The PDK used here is ASAP7 with modified .lib files: the timing, capacitance and power values were changed, while the .lef, .gds and wire RC files are unchanged. All results below are for the modified .lib, and differ from what the original PDK gives.

<file path="src/rtl/regfile_wb_arbiter_if.sv">
// Writeback-port bundle between the ALU/LSU/decode side and the register-file write arbiter.
// Latency: pure wiring, no storage.
// Backpressure: alu_ready/lsu_ready come back from the arbiter; requesters hold valid/rd/data until accepted.
interface regfile_wb_arbiter_if #(
    parameter int DATA_WIDTH = 32,
    parameter int ADDR_WIDTH = 5
);
    // ALU writeback request
    logic                  alu_valid;
    logic [ADDR_WIDTH-1:0] alu_rd;
    logic [DATA_WIDTH-1:0] alu_data;
    logic                  alu_ready;

    // LSU (load) writeback request
    logic                  lsu_valid;
    logic [ADDR_WIDTH-1:0] lsu_rd;
    logic [DATA_WIDTH-1:0] lsu_data;
    logic                  lsu_ready;

    // Decode side: issued destination and source-register hazard query
    logic                  iss_valid;
    logic [ADDR_WIDTH-1:0] iss_rd;
    logic [ADDR_WIDTH-1:0] rs1_addr;
    logic [ADDR_WIDTH-1:0] rs2_addr;
    logic                  rs_stall;

    // Registered register-file write port
    logic                  rf_we;
    logic [ADDR_WIDTH-1:0] rf_addr;
    logic [DATA_WIDTH-1:0] rf_data;

    // Pipeline side: drives requests, issue info and read addresses
    modport master (
        output alu_valid, alu_rd, alu_data,
        input  alu_ready,
        output lsu_valid, lsu_rd, lsu_data,
        input  lsu_ready,
        output iss_valid, iss_rd, rs1_addr, rs2_addr,
        input  rs_stall,
        input  rf_we, rf_addr, rf_data
    );

    // Arbiter side
    modport slave (
        input  alu_valid, alu_rd, alu_data,
        output alu_ready,
        input  lsu_valid, lsu_rd, lsu_data,
        output lsu_ready,
        input  iss_valid, iss_rd, rs1_addr, rs2_addr,
        output rs_stall,
        output rf_we, rf_addr, rf_data
    );
endinterface

</file>
<file path="src/rtl/regfile_wb_arbiter.sv">
// Shares the single register-file write port between ALU and LSU writeback and tracks pending destinations.
// Latency: grant at edge N drives rf_we/rf_addr/rf_data during cycle N+1; rs_stall is combinational.
// Backpressure: one non-x0 grant per cycle, LSU preferred until the ALU has lost STARVE_LIMIT times in a row.
module regfile_wb_arbiter #(
    parameter int DATA_WIDTH   = 32,
    parameter int ADDR_WIDTH   = 5,
    parameter int STARVE_LIMIT = 4
) (
    input  logic                clk,
    input  logic                rst_n,
    regfile_wb_arbiter_if.slave bus
);

    localparam int                NUM_REGS = 1 << ADDR_WIDTH;
    localparam int                CNT_W    = $clog2(STARVE_LIMIT + 1);
    localparam logic [CNT_W-1:0] CNT_MAX  = CNT_W'(STARVE_LIMIT);

    logic                  alu_nz;
    logic                  lsu_nz;
    logic                  alu_win;
    logic                  lsu_win;
    logic                  grant_any;
    logic [ADDR_WIDTH-1:0] grant_rd;
    logic [DATA_WIDTH-1:0] grant_data;

    logic [CNT_W-1:0]      starve_cnt;
    logic [NUM_REGS-1:0]   pending;
    logic [NUM_REGS-1:0]   pending_nxt;

    logic                  rf_we_q;
    logic [ADDR_WIDTH-1:0] rf_addr_q;
    logic [DATA_WIDTH-1:0] rf_data_q;

    // Arbitration: x0 requests bypass the port; the ALU only beats a competing LSU once starved
    always_comb begin
        alu_nz     = bus.alu_valid && (bus.alu_rd != '0);
        lsu_nz     = bus.lsu_valid && (bus.lsu_rd != '0);
        alu_win    = alu_nz && (!lsu_nz || (starve_cnt == CNT_MAX));
        lsu_win    = lsu_nz && !alu_win;
        grant_any  = alu_win || lsu_win;
        grant_rd   = lsu_win ? bus.lsu_rd   : bus.alu_rd;
        grant_data = lsu_win ? bus.lsu_data : bus.alu_data;
    end

    // Ready means "accepted this cycle"; forced low while reset is held so nothing is consumed
    assign bus.alu_ready = rst_n && bus.alu_valid && (!alu_nz || alu_win);
    assign bus.lsu_ready = rst_n && bus.lsu_valid && (!lsu_nz || lsu_win);

    // Starvation counter: counts consecutive ALU losses, cleared by any ALU grant
    always_ff @(posedge clk) begin
        if (!rst_n) begin
            starve_cnt <= '0;
        end else if (alu_win) begin
            starve_cnt <= '0;
        end else if (alu_nz && (starve_cnt != CNT_MAX)) begin
            starve_cnt <= starve_cnt + CNT_W'(1);
        end
    end

    // Registered write port: pulses for one cycle per grant, address/data hold otherwise
    always_ff @(posedge clk) begin
        if (!rst_n) begin
            rf_we_q   <= 1'b0;
            rf_addr_q <= '0;
            rf_data_q <= '0;
        end else begin
            rf_we_q <= grant_any;
            if (grant_any) begin
                rf_addr_q <= grant_rd;
                rf_data_q <= grant_data;
            end
        end
    end

    assign bus.rf_we   = rf_we_q;
    assign bus.rf_addr = rf_addr_q;
    assign bus.rf_data = rf_data_q;

    // Scoreboard update: grant clears, issue sets afterwards so a newer producer stays outstanding
    always_comb begin
        pending_nxt = pending;
        if (grant_any) begin
            pending_nxt[grant_rd] = 1'b0;
        end
        if (bus.iss_valid && (bus.iss_rd != '0)) begin
            pending_nxt[bus.iss_rd] = 1'b1;
        end
        pending_nxt[0] = 1'b0;
    end

    // Scoreboard register; cleared on reset so dropped producers never stall decode
    always_ff @(posedge clk) begin
        if (!rst_n) begin
            pending <= '0;
        end else begin
            pending <= pending_nxt;
        end
    end

    // A granted write is cleared from the scoreboard at the grant edge; the register file's
    // write-first read covers the in-flight cycle, so only truly outstanding producers stall.
    assign bus.rs_stall = pending[bus.rs1_addr] | pending[bus.rs2_addr];

    // The write port never targets x0 and the scoreboard never tracks it
    a_no_x0_write: assert property (@(posedge clk) disable iff (!rst_n)
        bus.rf_we |-> (bus.rf_addr != '0));
    a_x0_never_pending: assert property (@(posedge clk) disable iff (!rst_n)
        pending[0] == 1'b0);

endmodule
</file>
<file path="src/flat_wrapper.sv">
// flat-port wrapper written by rule: the top's interface ports become plain ports
module regfile_wb_arbiter_flat 
#(
    parameter int DATA_WIDTH   = 32,
    parameter int ADDR_WIDTH   = 5,
    parameter int STARVE_LIMIT = 4
)
  (clk, rst_n, bus_alu_valid, bus_alu_rd, bus_alu_data, bus_alu_ready, bus_lsu_valid, bus_lsu_rd, bus_lsu_data, bus_lsu_ready, bus_iss_valid, bus_iss_rd, bus_rs1_addr, bus_rs2_addr, bus_rs_stall, bus_rf_we, bus_rf_addr, bus_rf_data);
  regfile_wb_arbiter_if #(.DATA_WIDTH(DATA_WIDTH), .ADDR_WIDTH(ADDR_WIDTH)) bus_i ();
  input  logic clk;
  input  logic rst_n;
  input wire logic [$bits(bus_i.alu_valid)-1:0] bus_alu_valid;
  input wire logic [$bits(bus_i.alu_rd)-1:0] bus_alu_rd;
  input wire logic [$bits(bus_i.alu_data)-1:0] bus_alu_data;
  output wire logic [$bits(bus_i.alu_ready)-1:0] bus_alu_ready;
  input wire logic [$bits(bus_i.lsu_valid)-1:0] bus_lsu_valid;
  input wire logic [$bits(bus_i.lsu_rd)-1:0] bus_lsu_rd;
  input wire logic [$bits(bus_i.lsu_data)-1:0] bus_lsu_data;
  output wire logic [$bits(bus_i.lsu_ready)-1:0] bus_lsu_ready;
  input wire logic [$bits(bus_i.iss_valid)-1:0] bus_iss_valid;
  input wire logic [$bits(bus_i.iss_rd)-1:0] bus_iss_rd;
  input wire logic [$bits(bus_i.rs1_addr)-1:0] bus_rs1_addr;
  input wire logic [$bits(bus_i.rs2_addr)-1:0] bus_rs2_addr;
  output wire logic [$bits(bus_i.rs_stall)-1:0] bus_rs_stall;
  output wire logic [$bits(bus_i.rf_we)-1:0] bus_rf_we;
  output wire logic [$bits(bus_i.rf_addr)-1:0] bus_rf_addr;
  output wire logic [$bits(bus_i.rf_data)-1:0] bus_rf_data;
  assign bus_i.alu_valid = bus_alu_valid;
  assign bus_i.alu_rd = bus_alu_rd;
  assign bus_i.alu_data = bus_alu_data;
  assign bus_alu_ready = bus_i.alu_ready;
  assign bus_i.lsu_valid = bus_lsu_valid;
  assign bus_i.lsu_rd = bus_lsu_rd;
  assign bus_i.lsu_data = bus_lsu_data;
  assign bus_lsu_ready = bus_i.lsu_ready;
  assign bus_i.iss_valid = bus_iss_valid;
  assign bus_i.iss_rd = bus_iss_rd;
  assign bus_i.rs1_addr = bus_rs1_addr;
  assign bus_i.rs2_addr = bus_rs2_addr;
  assign bus_rs_stall = bus_i.rs_stall;
  assign bus_rf_we = bus_i.rf_we;
  assign bus_rf_addr = bus_i.rf_addr;
  assign bus_rf_data = bus_i.rf_data;
  regfile_wb_arbiter #(.DATA_WIDTH(DATA_WIDTH), .ADDR_WIDTH(ADDR_WIDTH), .STARVE_LIMIT(STARVE_LIMIT)) u_core (.clk(clk), .rst_n(rst_n), .bus(bus_i));
endmodule
</file>
<file path="config.mk">
export PLATFORM = asap7
export DESIGN_NAME = regfile_wb_arbiter_flat
export DESIGN_NICKNAME = d
export VERILOG_FILES = /design/src/rtl/regfile_wb_arbiter_if.sv /design/src/rtl/regfile_wb_arbiter.sv /design/src/flat_wrapper.sv
export SDC_FILE = /design/constraint.sdc
export NUM_CORES = 1
export LEC_CHECK = 0
export BC_NLDM_LIB_FILES = /design/modified/asap7sc7p5t_AO_RVT_FF_nldm_211120.lib /design/modified/asap7sc7p5t_INVBUF_RVT_FF_nldm_220122.lib /design/modified/asap7sc7p5t_OA_RVT_FF_nldm_211120.lib /design/modified/asap7sc7p5t_SIMPLE_RVT_FF_nldm_211120.lib /design/modified/asap7sc7p5t_SEQ_RVT_FF_nldm_220123.lib
export BUFFER_PORTS_ARGS = -buffer_cell BUFx4_ASAP7_75t_R
export CAP_MARGIN = 0
export CORE_MARGIN = 1.2
export CORE_UTILIZATION = 40
export CORNER = BC
export CTS_CLUSTER_DIAMETER = 20
export CTS_CLUSTER_SIZE = 40
export DETAILED_ROUTE_END_ITERATION = 8
export RECOVER_POWER = 25
export SLEW_MARGIN = 10
export SYNTH_ARGS = -nofsm -noshare
export SYNTH_HDL_FRONTEND = slang
export SYNTH_SLANG_ARGS = --single-unit
</file>
<file path="constraint.sdc">
# times in ps, capacitances in fF
create_clock -name clk -period 300 [get_ports clk]
set_input_delay 30 -clock clk [delete_from_list [all_inputs] [get_ports clk]]
set_output_delay 30 -clock clk [all_outputs]
set_load 5 [all_outputs]
</file>
<file path="asap7_excerpts/config.mk">
# Excerpt of asap7/config.mk
# A value set with ?= is a default, which the design's own settings replace.
export DONT_USE_CELLS          = *x1p*_ASAP7* *xp*_ASAP7*
export DONT_USE_CELLS          += SDF* ICG*
export IO_PLACER_H             ?= M4
export IO_PLACER_V             ?= M5
export MIN_ROUTING_LAYER       ?= M2
export MIN_CLK_ROUTING_LAYER   ?= M4
export MAX_ROUTING_LAYER       ?= M7
</file>
<file path="asap7_excerpts/tech.lef">
# Excerpt of asap7/lef/asap7_tech_1x_201209.lef
LAYER M1
  TYPE ROUTING ;
  DIRECTION VERTICAL ;
  PITCH 0.036 ;
  WIDTH 0.018 ;
END M1
LAYER M2
  TYPE ROUTING ;
  DIRECTION HORIZONTAL ;
  WIDTH 0.018 ;
  PITCH 0.045 0.036 ;
END M2
LAYER M3
  TYPE ROUTING ;
  DIRECTION VERTICAL ;
  PITCH 0.036 ;
  WIDTH 0.018 ;
END M3
LAYER M4
  TYPE ROUTING ;
  DIRECTION HORIZONTAL ;
  PITCH 0.048 ;
  WIDTH 0.024 ;
END M4
LAYER M5
  TYPE ROUTING ;
  DIRECTION VERTICAL ;
  PITCH 0.048 ;
  WIDTH 0.024 ;
END M5
LAYER M6
  TYPE ROUTING ;
  DIRECTION HORIZONTAL ;
  PITCH 0.064 ;
  WIDTH 0.032 ;
END M6
LAYER M7
  TYPE ROUTING ;
  DIRECTION VERTICAL ;
  PITCH 0.064 ;
  WIDTH 0.032 ;
  TYPE ROUTING ;
  DIRECTION VERTICAL ;
END M7
# Excerpt of asap7/lef/asap7sc7p5t_28_R_1x_220121a.lef
SITE asap7sc7p5t
  CLASS CORE ;
  SIZE 0.054 BY 0.270 ;
END asap7sc7p5t
</file>
<file path="asap7_excerpts/setRC.tcl">
# Excerpt of asap7/setRC.tcl
# Resistance in kohm and capacitance in fF, per um of wire. Final timing uses extracted values instead.
set_layer_rc -layer M2 -resistance 4.62311E-02 -capacitance 1.84542E-01
set_layer_rc -layer M3 -resistance 3.63251E-02 -capacitance 1.53955E-01
set_layer_rc -layer M4 -resistance 2.03083E-02 -capacitance 1.89434E-01
set_layer_rc -layer M5 -resistance 1.93005E-02 -capacitance 1.71593E-01
set_layer_rc -layer M6 -resistance 1.18619E-02 -capacitance 1.76146E-01
set_layer_rc -layer M7 -resistance 1.25311E-02 -capacitance 1.47030E-01
set_wire_rc -signal -resistance 3.23151E-02 -capacitance 1.73323E-01
set_wire_rc -clock -resistance 5.13971E-02 -capacitance 1.44549E-01
</file>
<file path="asap7_excerpts/modified/cells.lib">
/* modified .lib: these are not the original PDK's values */
/* An excerpt, not the whole library; the values are the modified ones that the flow read. It holds,
   for a selection of cell families, the type with the most instances after synthesis of run 1. It
   also covers part of the worst setup path after synthesis of run 1. Delay tables are given for
   some arcs of that path, cut to the rows and columns near its slews and loads. Of an arc's
   conditions, only those that set its delay on the path are kept. Further tables are examples, with
   their first few index points only. Units and nominal conditions, the same in each file, are given
   once. Other cells, attributes and tables are omitted. */
/* /design/modified/asap7sc7p5t_AO_RVT_FF_nldm_211120.lib (modified) */
library (asap7sc7p5t_AO_RVT_FF_nldm_211120) {
  delay_model : table_lookup;
  capacitive_load_unit (1,ff);
  leakage_power_unit : "1pW";
  time_unit : "1ps";
  voltage_unit : "1V";
  nom_voltage : 0.77;
  lu_table_template (delay_template_7x7_x1) {
    variable_1 : input_net_transition;
    variable_2 : total_output_net_capacitance;
  }
  power_lut_template (power_template_7x7_x1) {
    variable_1 : input_transition_time;
    variable_2 : total_output_net_capacitance;
  }
  cell (AO221x1_ASAP7_75t_R) {
    area : 0.1458;
    leakage_power () {
      value : 75.3051;
    }
    pin (Y) {
      direction : output;
      function : "(A1 * A2) + (B1 * B2) + (C)";
      max_capacitance : 46.08;
      internal_power () {
        related_pin : "C";
        when : "(!A1 * !A2 * !B1 * !B2)";
        rise_power (power_template_7x7_x1) {
          index_1 ("5, 10");
          index_2 ("0.72, 1.44");
          values ( \
            "0.169706, 0.176504", \
            "0.164727, 0.171208" \
          );
        }
      }
    }
    pin (A1) {
      direction : input;
      capacitance : 0.440494;
      rise_capacitance : 0.434179;
      fall_capacitance : 0.440494;
    }
    pin (A2) {
      direction : input;
      capacitance : 0.411778;
      rise_capacitance : 0.409389;
      fall_capacitance : 0.411778;
    }
    pin (B1) {
      direction : input;
      capacitance : 0.479165;
      rise_capacitance : 0.479154;
      fall_capacitance : 0.479165;
    }
    pin (B2) {
      direction : input;
      capacitance : 0.451572;
      rise_capacitance : 0.451572;
      fall_capacitance : 0.447309;
    }
    pin (C) {
      direction : input;
      capacitance : 0.448906;
      rise_capacitance : 0.442418;
      fall_capacitance : 0.448906;
    }
  }
  cell (AO32x1_ASAP7_75t_R) {
    area : 0.11664;
    pin (Y) {
      direction : output;
      function : "(A1 * A2 * A3) + (B1 * B2)";
      max_capacitance : 46.08;
      timing () {
        related_pin : "A3";
        timing_sense : positive_unate;
        timing_type : combinational;
        when : "(A1 * A2 * B1 * !B2)";
        cell_fall (delay_template_7x7_x1) {
          index_1 ("5, 10, 20");
          index_2 ("0.72, 1.44");
          values ( \
            "33.1483, 36.9033", \
            "34.9384, 38.7016", \
            "38.601, 42.3653" \
          );
        }
      }
    }
    pin (A1) {
      direction : input;
      capacitance : 0.466984;
      rise_capacitance : 0.462868;
      fall_capacitance : 0.466984;
    }
    pin (A2) {
      direction : input;
      capacitance : 0.394579;
      rise_capacitance : 0.394579;
      fall_capacitance : 0.391766;
    }
    pin (A3) {
      direction : input;
      capacitance : 0.434656;
      rise_capacitance : 0.434656;
      fall_capacitance : 0.431619;
    }
    pin (B1) {
      direction : input;
      capacitance : 0.408164;
      rise_capacitance : 0.407534;
      fall_capacitance : 0.408164;
    }
    pin (B2) {
      direction : input;
      capacitance : 0.372195;
      rise_capacitance : 0.372195;
      fall_capacitance : 0.367882;
    }
  }
}
/* /design/modified/asap7sc7p5t_INVBUF_RVT_FF_nldm_220122.lib (modified) */
library (asap7sc7p5t_INVBUF_RVT_FF_nldm_211120) {
  lu_table_template (delay_template_7x7_x1) {
    variable_1 : input_net_transition;
    variable_2 : total_output_net_capacitance;
  }
  cell (BUFx2_ASAP7_75t_R) {
    area : 0.0729;
    leakage_power () {
      value : 113.072;
    }
    pin (Y) {
      direction : output;
      function : "A";
      max_capacitance : 92.16;
      timing () {
        related_pin : "A";
        timing_sense : positive_unate;
        timing_type : combinational;
        cell_rise (delay_template_7x7_x1) {
          index_1 ("5, 10, 20");
          index_2 ("2.88, 5.76, 11.52, 23.04");
          values ( \
            "15.7516, 20.0168, 28.0872, 43.9523", \
            "17.3492, 21.6169, 29.6859, 45.5466", \
            "20.1762, 24.4331, 32.5009, 48.3729" \
          );
        }
      }
    }
    pin (A) {
      direction : input;
      capacitance : 0.634746;
      rise_capacitance : 0.634746;
      fall_capacitance : 0.634377;
    }
  }
  cell (INVx1_ASAP7_75t_R) {
    area : 0.04374;
    leakage_power () {
      value : 29.3546;
    }
    pin (Y) {
      direction : output;
      function : "!A";
      max_capacitance : 46.08;
      timing () {
        related_pin : "A";
        timing_sense : negative_unate;
        timing_type : combinational;
        cell_rise (delay_template_7x7_x1) {
          index_1 ("5, 10, 20");
          index_2 ("0.72, 1.44, 2.88");
          values ( \
            "6.94988, 9.59248, 14.7671", \
            "8.92764, 11.8428, 16.9941", \
            "11.7266, 15.5987, 21.7003" \
          );
        }
      }
    }
    pin (A) {
      direction : input;
      capacitance : 0.594833;
      rise_capacitance : 0.5948;
      fall_capacitance : 0.594833;
    }
  }
}
/* /design/modified/asap7sc7p5t_OA_RVT_FF_nldm_211120.lib (modified) */
library (asap7sc7p5t_OA_RVT_FF_nldm_211120) {
  lu_table_template (delay_template_7x7_x1) {
    variable_1 : input_net_transition;
    variable_2 : total_output_net_capacitance;
  }
  power_lut_template (power_template_7x7_x1) {
    variable_1 : input_transition_time;
    variable_2 : total_output_net_capacitance;
  }
  cell (OA211x2_ASAP7_75t_R) {
    area : 0.11664;
    leakage_power () {
      value : 106.574;
    }
    pin (Y) {
      direction : output;
      function : "(A1 * B * C) + (A2 * B * C)";
      max_capacitance : 92.16;
      timing () {
        related_pin : "C";
        timing_sense : positive_unate;
        timing_type : combinational;
        when : "(A1 * A2 * B)";
        cell_fall (delay_template_7x7_x1) {
          index_1 ("10, 20, 40");
          index_2 ("1.44, 2.88, 5.76");
          values ( \
            "26.9504, 29.693, 34.0426", \
            "30.0342, 32.7815, 37.1168", \
            "36.7032, 39.4524, 43.7753" \
          );
        }
      }
      internal_power () {
        related_pin : "C";
        when : "(!A1 * A2 * B)";
        rise_power (power_template_7x7_x1) {
          index_1 ("5, 10");
          index_2 ("1.44, 2.88, 5.76");
          values ( \
            "0.445043, 0.456677, 0.474584", \
            "0.440916, 0.452156, 0.470218" \
          );
        }
      }
    }
    pin (A1) {
      direction : input;
      capacitance : 0.654811;
      rise_capacitance : 0.649333;
      fall_capacitance : 0.654811;
    }
    pin (A2) {
      direction : input;
      capacitance : 0.690207;
      rise_capacitance : 0.689781;
      fall_capacitance : 0.690207;
    }
    pin (B) {
      direction : input;
      capacitance : 0.528791;
      rise_capacitance : 0.528791;
      fall_capacitance : 0.520652;
    }
    pin (C) {
      direction : input;
      capacitance : 0.541186;
      rise_capacitance : 0.541186;
      fall_capacitance : 0.531362;
    }
  }
}
/* /design/modified/asap7sc7p5t_SIMPLE_RVT_FF_nldm_211120.lib (modified) */
library (asap7sc7p5t_SIMPLE_RVT_FF_nldm_250407) {
  lu_table_template (delay_template_7x7) {
    variable_1 : input_net_transition;
    variable_2 : total_output_net_capacitance;
  }
  cell (AND2x2_ASAP7_75t_R) {
    area : 0.08748;
    cell_leakage_power : 110.581;
    leakage_power () {
      value : 110.581;
    }
    pin (Y) {
      direction : output;
      function : "(A * B)";
      max_capacitance : 92.16;
      timing () {
        related_pin : "A";
        timing_sense : positive_unate;
        timing_type : combinational;
        cell_rise (delay_template_7x7) {
          index_1 ("5, 10");
          index_2 ("1.44, 2.88");
          values ( \
            "14.0734, 16.4832", \
            "15.0128, 17.4203" \
          );
        }
      }
    }
    pin (A) {
      direction : input;
      capacitance : 0.571182;
      rise_capacitance : 0.571182;
      fall_capacitance : 0.559778;
    }
    pin (B) {
      direction : input;
      capacitance : 0.582781;
      rise_capacitance : 0.5819;
      fall_capacitance : 0.582781;
    }
  }
  cell (NAND2x1_ASAP7_75t_R) {
    area : 0.08748;
    cell_leakage_power : 80.3251;
    leakage_power () {
      value : 80.3251;
    }
    pin (Y) {
      direction : output;
      function : "(!A) + (!B)";
      max_capacitance : 46.08;
      timing () {
        related_pin : "B";
        timing_sense : negative_unate;
        timing_type : combinational;
        cell_fall (delay_template_7x7) {
          index_1 ("10, 20, 40");
          index_2 ("0.72, 1.44");
          values ( \
            "6.46318, 8.36872", \
            "7.82753, 10.357", \
            "9.3744, 12.769" \
          );
        }
      }
    }
    pin (A) {
      direction : input;
      capacitance : 0.992662;
      rise_capacitance : 0.992662;
      fall_capacitance : 0.961685;
    }
    pin (B) {
      direction : input;
      capacitance : 0.994106;
      rise_capacitance : 0.992625;
      fall_capacitance : 0.994106;
    }
  }
  cell (NOR2x1_ASAP7_75t_R) {
    area : 0.08748;
    cell_leakage_power : 71.5617;
    leakage_power () {
      value : 71.5617;
    }
    pin (Y) {
      direction : output;
      function : "(!A * !B)";
      max_capacitance : 46.08;
      timing () {
        related_pin : "A";
        timing_sense : negative_unate;
        timing_type : combinational;
        cell_rise (delay_template_7x7) {
          index_1 ("5, 10, 20");
          index_2 ("0.72, 1.44, 2.88");
          values ( \
            "6.52121, 8.33682, 11.8879", \
            "7.69256, 9.56612, 13.135", \
            "9.20163, 11.4354, 15.401" \
          );
        }
      }
    }
    pin (A) {
      direction : input;
      capacitance : 1.15481;
      rise_capacitance : 1.11592;
      fall_capacitance : 1.15481;
    }
    pin (B) {
      direction : input;
      capacitance : 1.17044;
      rise_capacitance : 1.17044;
      fall_capacitance : 1.16836;
    }
  }
  cell (OR2x2_ASAP7_75t_R) {
    area : 0.08748;
    pin (Y) {
      direction : output;
      function : "(A) + (B)";
      max_capacitance : 92.16;
      timing () {
        related_pin : "B";
        timing_sense : positive_unate;
        timing_type : combinational;
        cell_fall (delay_template_7x7) {
          index_1 ("10, 20");
          index_2 ("1.44, 2.88");
          values ( \
            "17.8929, 20.369", \
            "20.9523, 23.4146" \
          );
        }
      }
    }
    pin (A) {
      direction : input;
      capacitance : 0.488001;
      rise_capacitance : 0.477284;
      fall_capacitance : 0.488001;
    }
    pin (B) {
      direction : input;
      capacitance : 0.486236;
      rise_capacitance : 0.486236;
      fall_capacitance : 0.48575;
    }
  }
  cell (OR3x1_ASAP7_75t_R) {
    area : 0.08748;
    cell_leakage_power : 112.122;
    leakage_power () {
      value : 112.122;
    }
    pin (Y) {
      direction : output;
      function : "(A) + (B) + (C)";
      max_capacitance : 46.08;
    }
    pin (A) {
      direction : input;
      capacitance : 0.555641;
      rise_capacitance : 0.555641;
      fall_capacitance : 0.554597;
    }
    pin (B) {
      direction : input;
      capacitance : 0.521209;
      rise_capacitance : 0.511241;
      fall_capacitance : 0.521209;
    }
    pin (C) {
      direction : input;
      capacitance : 0.549328;
      rise_capacitance : 0.538189;
      fall_capacitance : 0.549328;
    }
  }
  cell (XNOR2x2_ASAP7_75t_R) {
    area : 0.16038;
    cell_leakage_power : 177.52;
    leakage_power () {
      value : 177.52;
    }
    pin (Y) {
      direction : output;
      function : "(A * B) + (!A * !B)";
      max_capacitance : 92.16;
      timing () {
        related_pin : "A";
        timing_sense : non_unate;
        timing_type : combinational;
        cell_rise (delay_template_7x7) {
          index_1 ("5, 10");
          index_2 ("1.44, 2.88, 5.76");
          values ( \
            "20.5279, 22.7727, 26.8028", \
            "21.6718, 23.9219, 27.9479" \
          );
        }
      }
    }
    pin (A) {
      direction : input;
      capacitance : 1.01731;
      rise_capacitance : 1.01128;
      fall_capacitance : 1.01731;
    }
    pin (B) {
      direction : input;
      capacitance : 0.95348;
      rise_capacitance : 0.95348;
      fall_capacitance : 0.863124;
    }
  }
}
/* /design/modified/asap7sc7p5t_SEQ_RVT_FF_nldm_220123.lib (modified) */
library (asap7sc7p5t_SEQ_RVT_FF_nldm_220123) {
  lu_table_template (delay_template_7x7) {
    variable_1 : input_net_transition;
    variable_2 : total_output_net_capacitance;
  }
  power_lut_template (passive_power_template_7x1) {
    variable_1 : input_transition_time;
  }
  cell (DFFHQNx1_ASAP7_75t_R) {
    area : 0.2916;
    leakage_power () {
      value : 137.135;
    }
    pin (QN) {
      direction : output;
      function : "IQN";
      max_capacitance : 46.08;
      timing () {
        related_pin : "CLK";
        timing_sense : non_unate;
        timing_type : rising_edge;
        cell_rise (delay_template_7x7) {
          index_1 ("5, 10");
          index_2 ("0.72, 1.44, 2.88");
          values ( \
            "35.4426, 38.9405, 44.6595", \
            "37.0942, 40.5503, 46.2758" \
          );
        }
      }
    }
    pin (CLK) {
      direction : input;
      capacitance : 0.600311;
      rise_capacitance : 0.595066;
      fall_capacitance : 0.600311;
      internal_power () {
        when : "(!D * !QN)";
        fall_power (passive_power_template_7x1) {
          index_1 ("5, 10");
          values ( \
            "1.2336, 1.22364" \
          );
        }
      }
    }
    pin (D) {
      direction : input;
      capacitance : 0.714552;
      rise_capacitance : 0.714552;
      fall_capacitance : 0.712144;
    }
    ff (IQN,IQNN) {
      clocked_on : "CLK";
      next_state : "!D";
    }
  }
}
</file>
The following results are with the modified .lib, not the original.
; Cells and area after synthesis of run 1, for the excerpt's cell types
[synth_cell_usage]
columns = lib_cell, n, total_area_um2
row1 = INVx1, 81, 3.543
row2 = DFFHQNx1, 72, 20.995
row3 = OA211x2, 63, 7.348
row4 = NAND2x1, 48, 4.199
row5 = AND2x2, 47, 4.112
row6 = AO221x1, 36, 5.249
row7 = BUFx2, 36, 2.624
row8 = OR3x1, 15, 1.312
row9 = NOR2x1, 11, 0.962
row10 = OR2x2, 6, 0.525
row11 = AO32x1, 2, 0.233
row12 = XNOR2x2, 1, 0.160
row13 = types not in the excerpt (18), 156, 17.496
row14 = total, 574, 68.759

; Slew, load and delay along the worst setup path after synthesis of run 1
; Ideal clock, no wire load.
[synth_path_start]
kind = in2out
input_arrival_ps = 30.0
[synth_arcs]
columns = lib_cell, pins, edges, input_transition_ps, fanout, load_cap_fF, cell_delay_ps, out_arrival_ps
row1 = BUFx2, A->Y, rise->rise, 0.0, 10, 9.50, 23.7, 53.7
row2 = NAND2x1, B->Y, rise->fall, 32.1, 1, 0.53, 8.0, 61.6
row3 = OA211x2, C->Y, fall->fall, 10.7, 1, 0.55, 25.5, 87.1
row4 = OR3x1, C->Y, fall->fall, 8.5, 1, 0.43, 19.5, 106.6
row5 = AO32x1, A3->Y, fall->fall, 7.2, 1, 0.49, 32.7, 139.3
row6 = OR2x2, B->Y, fall->fall, 11.6, 1, 0.48, 16.7, 156.1
row7 = AO221x1, B1->Y, fall->fall, 5.7, 1, 5.00, 47.6, 203.7
[synth_capture]
arrival_time_ps = 203.7
t_required_ps = 270.0
slack_ps = 66.3

The following results are with the modified .lib, not the original.
==> results.cfg, run 1 <==
[floorplan]
fp.dieW_um = 15.5
rows = 48
die_area_um2 = 241
core_area_um2 = 169
die_y_um = 15.5
start_util = 0.406
io_pins = 135

[sta]
drv_slew = 0
setup-tns-final_ps = 0
hold_violations = 0
skew_ps = 2.67
worstMarginPinSlew_ps = 127
final.period_utilization = 0.969
setup_ws_ps = 9.18
period_needed_ps = 291
maxSlewHeadroom = 0.602
rsz0062_at_grt = false
setup_viol_count_final = 0
fmax_mhz = 3440

[synthesis]
yosys.area.top_type = DFFHQNx1
synthTopCellsByCount = INVx1 (81), DFFHQNx1 (72), OA211x2 (63)
synth_top_area_frac = 0.305
yosysMostFrequentCell = INVx1
ys_seq_area_frac = 0.305
postSynthAreaPerCell_um2 = 0.120
syn-num-nets = 668
yosysWarnings = 1
synthFlopType = DFFHQNx1
synth_cell_types = 30
ys_ff_latch = 72
async_flop_share = 0
syn_inst = 574
synth_area_um2 = 68.8
yosys-top-cells-area = DFFHQNx1 (31%), OA211x2 (11%), AO221x1 (7.6%), NAND2x1 (6.1%), AND2x2 (6.0%)

[place]
gp_congestion = 0.571
dp_slack_ps = 1.04
numPortBuffers = 134
place_hpwl_mm = 1.34
placed_cell_area_um2 = 82.3

[route]
wl_mm = 1.73
via_per_inst = 7.17
ant_nets = 0
firstDrtPassIters = 4
vias = 5669
drc = 0
drt_iter0_markers = 168
wl_per_cell_um = 2.19

[worst_setup_path]
crit_type = flip-flop to primary output
reg2reg_to = u_core.bus.rf_data[19]$_SDFFE_PN0P_
cp_data_arrival_time_ps = 261
reg2reg_depth = 6
crit_required_ps = 270
path_cells = NAND2x1, OA211x2, OR3x1, AO32x1, OR2x2, AO221x1, BUFx4f
worstSetupEndpointType = primary output
critical-path-top-delay-family = compound AO/OA/AOI/OAI gates
r2r_slack_ps = 16
r2r_start = u_core.starve_cnt[2]$_SDFFE_PP0P_
startpoint_type = flip-flop
worst-path-max-fanout = 3
critical_path_buf_inv_count = 1
slowest_stage = DFFHQNx1
cp_slowest_stage_delay_ps = 50

[cts]
clkTransAtPathRegs_ps = 21
clock_tree.root_cell = BUFx4
cts_tree = done
cts_made_buffers = 9
ctsHoldBuffers = 0
clk_latency_ps = 51
htree_levels = 3
clockBufferDepth = 2
clock-sinks = 72

[grt]
grt_overflow_total = 0
grt_pass1_vias = 5343
track_usage = 0.0859
grt_pass1_wl_mm = 2.70
grt_max_degree = 55

[min_path]
min_from = bus_iss_rd[1]
min_path_type = input pin to flip-flop
hold_depth = 3
min_to = u_core.pending[19]$_SDFF_PN0_

[power]
power_w = 0.00131
p_leak_nw = 59.1
powerDensity_nw_per_um2 = 15400
irDropWorstVdd_mv = 5.38

[finish]
n_antenna_cell = 0
design_area_um2 = 85.2
synthToLayoutAreaGrowth_pct = 23.9
drive_gt1_frac = 0.450
fin_util = 0.503
nets = 784
fillers = 907

[run_status]
status = completed

[flow_run]
maxCapViolCount = 0
## cells by family after synthesis
family          count (synthesis)  share of synthesized area
xor+xnor                        1                    0.00233
flops                          72                      0.305
compound gates                205                      0.358
simple gates                  171                      0.229
buf+inv                       125                      0.105
## layer usage
layer	wire, um	GRT usage	vias up
M2	637	0.176	2956
M6	0	0	0
M1	-	-	2277
M3	803	0.167	350
M5	80	0.0312	0
M7	0	0	-
M4	208	0.0464	86
## final cells by class
| cell class | instances | area [um2] | share of cell area |
|---|---|---|---|
| Sequential cell | 72 | 21.0 | 0.246 |
| Timing Repair Buffer | 149 | 15.0 | 0.176 |
| Inverter | 81 | 3.54 | 0.0416 |
| Multi-Input combinational cell | 377 | 40.5 | 0.476 |
| Tap cell | 96 | 2.80 | 0.0329 |
| Clock buffer | 10 | 1.36 | 0.0159 |
| Clock inverter | 6 | 0.977 | 0.0115 |
## sequential cells by signal, indices dropped and copies added (netlist names)
register and count:
u_core.starve_cnt 3, u_core.bus.rf_data 32, u_core.bus.rf_we 1, u_core.pending 31, u_core.bus.rf_addr 5
## placed cells by master (no fill, tap or decap), types with 3 or more instances in the layout
| master | instances |
|---|---|
| NAND2x1 | 49 |
| DFFHQNx1 | 72 |
| AO21x1 | 19 |
| INVx4 | 3 |
| OR3x1 | 15 |
| AO221x1 | 36 |
| BUFx4 | 142 |
| OA211x2 | 63 |
| AOI221x1 | 4 |
| INVx1 | 81 |
| AND2x2 | 47 |
| AOI21x1 | 35 |
| AND4x1 | 9 |
| OA21x2 | 28 |
| AOI211x1 | 3 |
| AND3x1 | 16 |
| BUFx3 | 14 |
| OR4x1 | 11 |
| OAI21x1 | 11 |
| OR2x2 | 6 |
| NOR2x1 | 11 |
| AOI22x1 | 4 |
## where the power goes
group          leakage, nW  switching (W)  internal [W]  total, W
clock network         1.87       0.000161      0.000169  0.000330
logic                 46.6       0.000137      0.000194  0.000331
registers             10.6     0.00000749      0.000646  0.000653
total                 59.1       0.000306       0.00101   0.00131
## what timing repair did
item,in CTS,in global routing
setup endpoints to repair,0,1
gates resized for setup,0,1
setup buffers,0,7
## worst max-delay path by stage
stage | slack [ps] | to | from | cells after the start
2_1_floorplan | 66 | bus_rs_stall | bus_rs1_addr[0] | 7
3_3_place_gp | 5 | u_core.bus.rf_data[14]$_SDFFE_PN0P_ | bus_alu_rd[4] | 7
3_5_place_dp | 1 | u_core.bus.rf_data[19]$_SDFFE_PN0P_ | bus_alu_rd[4] | 7
4_1_cts | 3 | bus_rs_stall | u_core.pending[11]$_SDFF_PN0_ | 7
5_1_grt | 0.8 | bus_rs_stall | u_core.pending[9]$_SDFF_PN0_ | 7
6_report | 9 | bus_rs_stall | u_core.pending[9]$_SDFF_PN0_ | 7
## stage by stage
step	hold WS [ps]	cells
finish	14.8	791
global route	12.4	791
CTS	13.3	784
detailed placement	48.5	768
global placement	48.8	768
floorplan	45.2	574
## worst register-to-register path, stage by stage, from the launching register on
cell and delay [ps]:
DFFHQNx1 46, INVx1 26, AND5x2 56, NOR2x1 29, BUFx3 34, AO221x1 68
OA211x2 27
No activity file was read; power rests on OpenSTA's default activity.
==> run 2: changes to the inputs <==
- clock period: 300 -> 328 ps (I/O delays scaled with it)
The following results are with the modified .lib, not the original.
==> run 2 against run 1 <==
Global-route usage increased by 0.095 points. Clock-buffer cell count unchanged. Sequential cell count unchanged. Power decreased by 8.6%. Die area unchanged. Register-to-register slack improved by 33 ps. Core utilization decreased by 0.37 points. Worst setup slack improved by 22 ps. Largest cell class unchanged.
==> results.cfg, run 2 (synthesized netlist as in run 1, its figures left out) <==
[run_status]
status = completed

[worst_setup_path]
crit_required_ps = 295
cp_data_arrival_time_ps = 264
startpoint_type = flip-flop
path_cells = NAND2x1, OA211x2, OR3x1, AO32x1, OR2x2, AO221x1, BUFx4
critical-path-top-delay-family = compound AO/OA/AOI/OAI gates
slowest_stage = DFFHQNx1
crit_type = flip-flop to primary output
cp_slowest_stage_delay_ps = 51
worstSetupEndpointType = primary output
worst-path-max-fanout = 3
critical_path_buf_inv_count = 1

[grt]
track_usage = 0.0869
grt_overflow_total = 0
grt_pass1_wl_mm = 2.69
grt_pass1_vias = 5405
grt_max_degree = 55

[sta]
worstMarginPinSlew_ps = 110
drv_slew = 0
skew_ps = 2.94
setup_ws_ps = 31.4
final.period_utilization = 0.904
rsz0062_at_grt = false
period_needed_ps = 297
maxSlewHeadroom = 0.655
hold_violations = 0
setup_viol_count_final = 0
setup-tns-final_ps = 0
fmax_mhz = 3370

[floorplan]
core_area_um2 = 169
die_area_um2 = 241
fp.dieW_um = 15.5
start_util = 0.406
io_pins = 135
rows = 48
die_y_um = 15.5

[cts]
cts_tree = done
clock-sinks = 72
clkTransAtPathRegs_ps = 21
ctsHoldBuffers = 0
cts_resized = 0
clk_latency_ps = 51
htree_levels = 3
cts_made_buffers = 9
clock_tree.root_cell = BUFx4
clockBufferDepth = 2
post-cts-setup-buffers = 0

[route]
ant_nets = 0
via_per_inst = 7.28
drc = 0
wl_per_cell_um = 2.23
wl_mm = 1.75
firstDrtPassIters = 4
vias = 5707
drt_iter0_markers = 174

[place]
place_hpwl_mm = 1.34
numPortBuffers = 134
gp_congestion = 0.577
dp_slack_ps = 26.8

[finish]
largest_reg_flops = 32
fillers = 937
nets = 777
layout_commonest_cell = BUFx4
drive_gt1_frac = 0.445
n_antenna_cell = 0
synthToLayoutAreaGrowth_pct = 23.0
final_cell_mix = BUFx4 (143), INVx1 (81), DFFHQNx1 (72), OA211x2 (63), NAND2x1 (49)
fin_util = 0.499

[power]
irDropWorstVdd_mv = 3.42
p_leak_nw = 57.7
powerDensity_nw_per_um2 = 14200

[flow_run]
maxCapViolCount = 0

[min_path]
min_path_type = input pin to flip-flop
[run 2: metrics by stage]
step | total power, W | hold WS (ps) | area, um2 | cells
after floorplan | 0.000825 | 46.8 | 68.8 | 574
after global placement | 0.000920 | 49.1 | 82.3 | 768
after detailed placement | 0.000922 | 48.6 | 82.3 | 768
after CTS | 0.00120 | 15.7 | 84.6 | 784
after global routing | 0.00122 | 15.5 | 84.5 | 784
final | 0.00120 | 17.5 | 84.5 | 784
[run 2: final cells by class]
cell class                      instances  area (um2)  area share
Sequential cell                        72        21.0       0.248
Clock buffer                           10        1.36      0.0160
Inverter                               81        3.54      0.0419
Multi-Input combinational cell        377        40.5       0.479
Tap cell                               96        2.80      0.0331
Clock inverter                          6       0.977      0.0116
Timing Repair Buffer                  142        14.4       0.170
[run 2: metal layers]
layer / share of wire / global-route usage / wire length (um) / vias to the layer above
M7: 0 / 0 / 0 / -
M6: 0.0011 / 0 / 2 / 0
M5: 0.041 / 0.0318 / 72 / 2
M4: 0.11 / 0.0471 / 200 / 80
M3: 0.47 / 0.172 / 822 / 365
M2: 0.37 / 0.173 / 650 / 2997
M1: - / - / - / 2263
[run 2: worst min-delay path, stage by stage]
cell and delay [ps]:
BUFx4 22, AND3x1 13, OA21x2 15
[run 2: report_power, final]
part | leakage [nW] | internal [W] | switching [W]
Sequential | 10.6 | 0.000591 | 0.00000693
Clock | 1.87 | 0.000154 | 0.000147
Combinational | 45.2 | 0.000176 | 0.000125
[run 2: worst paths after layout]
kind,from,to,slack [ps],cells after the start
worst min-delay path,bus_iss_rd[1],u_core.pending[30]$_SDFF_PN0_,18,3
worst max-delay path,u_core.pending[11]$_SDFF_PN0_,bus_rs_stall,31,7
worst max register to register,u_core.starve_cnt[2]$_SDFFE_PP0P_,u_core.bus.rf_data[19]$_SDFFE_PN0P_,49,6
worst min register to register,u_core.bus.rf_addr[4]$_SDFFE_PN0P_,u_core.bus.rf_addr[4]$_SDFFE_PN0P_,49,1
==> run 3: changes to the inputs <==
- CORE_UTILIZATION: 40 -> 55
- PLACE_DENSITY: unset -> 0.83
The following results are with the modified .lib, not the original.
==> run 3 against run 2 <==
Die area down 23%. Cell count down 2.0%. Critical path depth unchanged. Register-to-register slack worse by 2 ps. Via count up 1.7%. Non-clock buffer count unchanged. First-iteration DRC count up 27%. Critical path type is now input pin to primary output. Largest cell class unchanged.
==> results.cfg, run 3 (synthesized netlist as in run 1, its figures left out) <==
[run_status]
status = completed

[grt]
grt_pass1_vias = 5385
grt_pass1_wl_mm = 2.55
grt_max_degree = 55
track_usage = 0.108
grt_overflow_total = 0

[cts]
clockBufferDepth = 2
cts_tree = done
ctsHoldBuffers = 0
clock_tree.root_cell = BUFx4
clock-sinks = 72
htree_levels = 3
cts_made_buffers = 9
post-cts-setup-buffers = 0
clk_latency_ps = 50
clkTransAtPathRegs_ps = 19
cts_resized = 0

[finish]
nets = 777
final_cell_mix = BUFx4 (143), INVx1 (83), DFFHQNx1 (72), OA211x2 (63), NAND2x1 (49)
layout_commonest_cell = BUFx4
synthToLayoutAreaGrowth_pct = 21.7
n_antenna_cell = 0
drive_gt1_frac = 0.442
largest_reg_flops = 32

[route]
via_per_inst = 7.56
routed-wl-m3_um = 710
firstDrtPassIters = 5
wl_per_cell_um = 2.12
wl_mm = 1.63
drc = 0
wl_m4_um = 204
wl_m2_um = 596
vias = 5805
drt_iter0_markers = 221
ant_nets = 0

[power]
switching_power_w = 0.000260
comb_power_share = 0.252
powerDensity_nw_per_um2 = 14300
p_leak_nw = 57.8
irDropWorstVdd_mv = 8.79
seqPwrFrac = 0.501
p_sw_frac = 0.217
p_clk_frac = 0.247
p_int_w = 0.000936

[sta]
skew_ps = 2.58
hold_violations = 0
final.period_utilization = 0.914
period_needed_ps = 300
rsz0062_at_grt = false
setup_viol_count_final = 0
setup_ws_ps = 28.1
maxSlewHeadroom = 0.529
setup-tns-final_ps = 0
fmax_mhz = 3330
worstMarginPinSlew_ps = 151
fin_hold_ws_ps = 17.8
drv_slew = 0

[floorplan]
core_area_um2 = 120
die_y_um = 13.6
rows = 40
io_pins = 135
die_area_um2 = 184
start_util = 0.572
fp.dieW_um = 13.6

[min_path]
min_from = bus_iss_rd[1]
min_to = u_core.pending[30]$_SDFF_PN0_
hold_depth = 3
min_path_type = input pin to flip-flop

[worst_setup_path]
critical_path_buf_inv_count = 3
crit_required_ps = 295
worst-path-max-fanout = 25
critical-path-top-delay-family = simple AND/OR/NAND/NOR gates
reg2reg_to = u_core.pending[17]$_SDFF_PN0_
cp-startpoint = bus_lsu_rd[2]
cp_slowest_stage_delay_ps = 70
r2r_start = u_core.starve_cnt[2]$_SDFFE_PP0P_
path_cells = BUFx4, OR5x1, NAND2x1, BUFx3, NOR2x1, AOI211x1, BUFx4
r2r_slack_ps = 47
worstSetupEndpointType = primary output
reg2reg_depth = 7
crit_top_cell = BUFx4
slowest_stage = NAND2x1
cp_data_arrival_time_ps = 267
startpoint_type = input pin
crit_type = input pin to primary output

[place]
gp_congestion = 0.596
place_hpwl_mm = 1.26
dp_slack_ps = 22.7
numPortBuffers = 134

[flow_run]
maxCapViolCount = 0
[run 3: cell count changes in the layout (fill, tap and decap cells not counted), sizes merged]
| cell | previous run | this run |
|---|---|---|
| BUF | 152 | 155 |
| INV | 85 | 84 |
| CKINVDC | 2 | 0 |
[run 3: cell type report]
cell class,count,area [um2]
Clock buffer,13,1.71
Inverter,81,3.54
Sequential cell,72,21.0
Tap cell,80,2.33
Multi-Input combinational cell,377,40.5
Timing Repair Buffer,142,14.4
Fill cell,619,36.5
Clock inverter,3,0.160
[run 3: worst max-delay path by stage]
stage / to / slack (ps) / cells after the start
after CTS: bus_rs_stall / 28 / 7
after floorplan: bus_rs_stall / 89 / 7
after global placement: u_core.pending[17]$_SDFF_PN0_ / 27 / 8
final: bus_lsu_ready / 28 / 7
after global routing: bus_lsu_ready / 20 / 7
after detailed placement: u_core.pending[18]$_SDFF_PN0_ / 23 / 8
[run 3: metal layers]
| metal | share of wire | GRT usage |
|---|---|---|
| M2 | 0.37 | 0.248 |
| M3 | 0.44 | 0.193 |
| M4 | 0.13 | 0.0431 |
| M5 | 0.074 | 0.0499 |
| M6 | 0 | 0 |
| M7 | 0 | 0 |
[run 3: worst register-to-register path, delay by kind of cell (launching register included)]
family                 cells  stage delay (ps)
AND/OR/NAND/NOR            2               67
AO/OA/AOI/OAI              3              105
buffers and inverters      2               51
flip-flops                 1               46
[run 3: power groups by stage]
stage,registers (W),logic [W],clock network [W]
after floorplan,0.000618,0.000207,0
after global placement,0.000619,0.000298,0
after detailed placement,0.000620,0.000301,0
after CTS,0.000599,0.000301,0.000298
after global routing,0.000599,0.000310,0.000309
final,0.000599,0.000301,0.000295
[run 3: per-stage QoR]
step / area (um2) / utilization / power (W) / std cells
CTS: 83.7 / 0.697 / 0.00120 / 768
global placement: 81.9 / 0.682 / 0.000918 / 752
finish: 83.7 / 0.697 / 0.00120 / 768
detailed placement: 81.9 / 0.682 / 0.000920 / 752
floorplan: 68.8 / - / 0.000825 / 574
global route: 83.7 / 0.697 / 0.00122 / 768
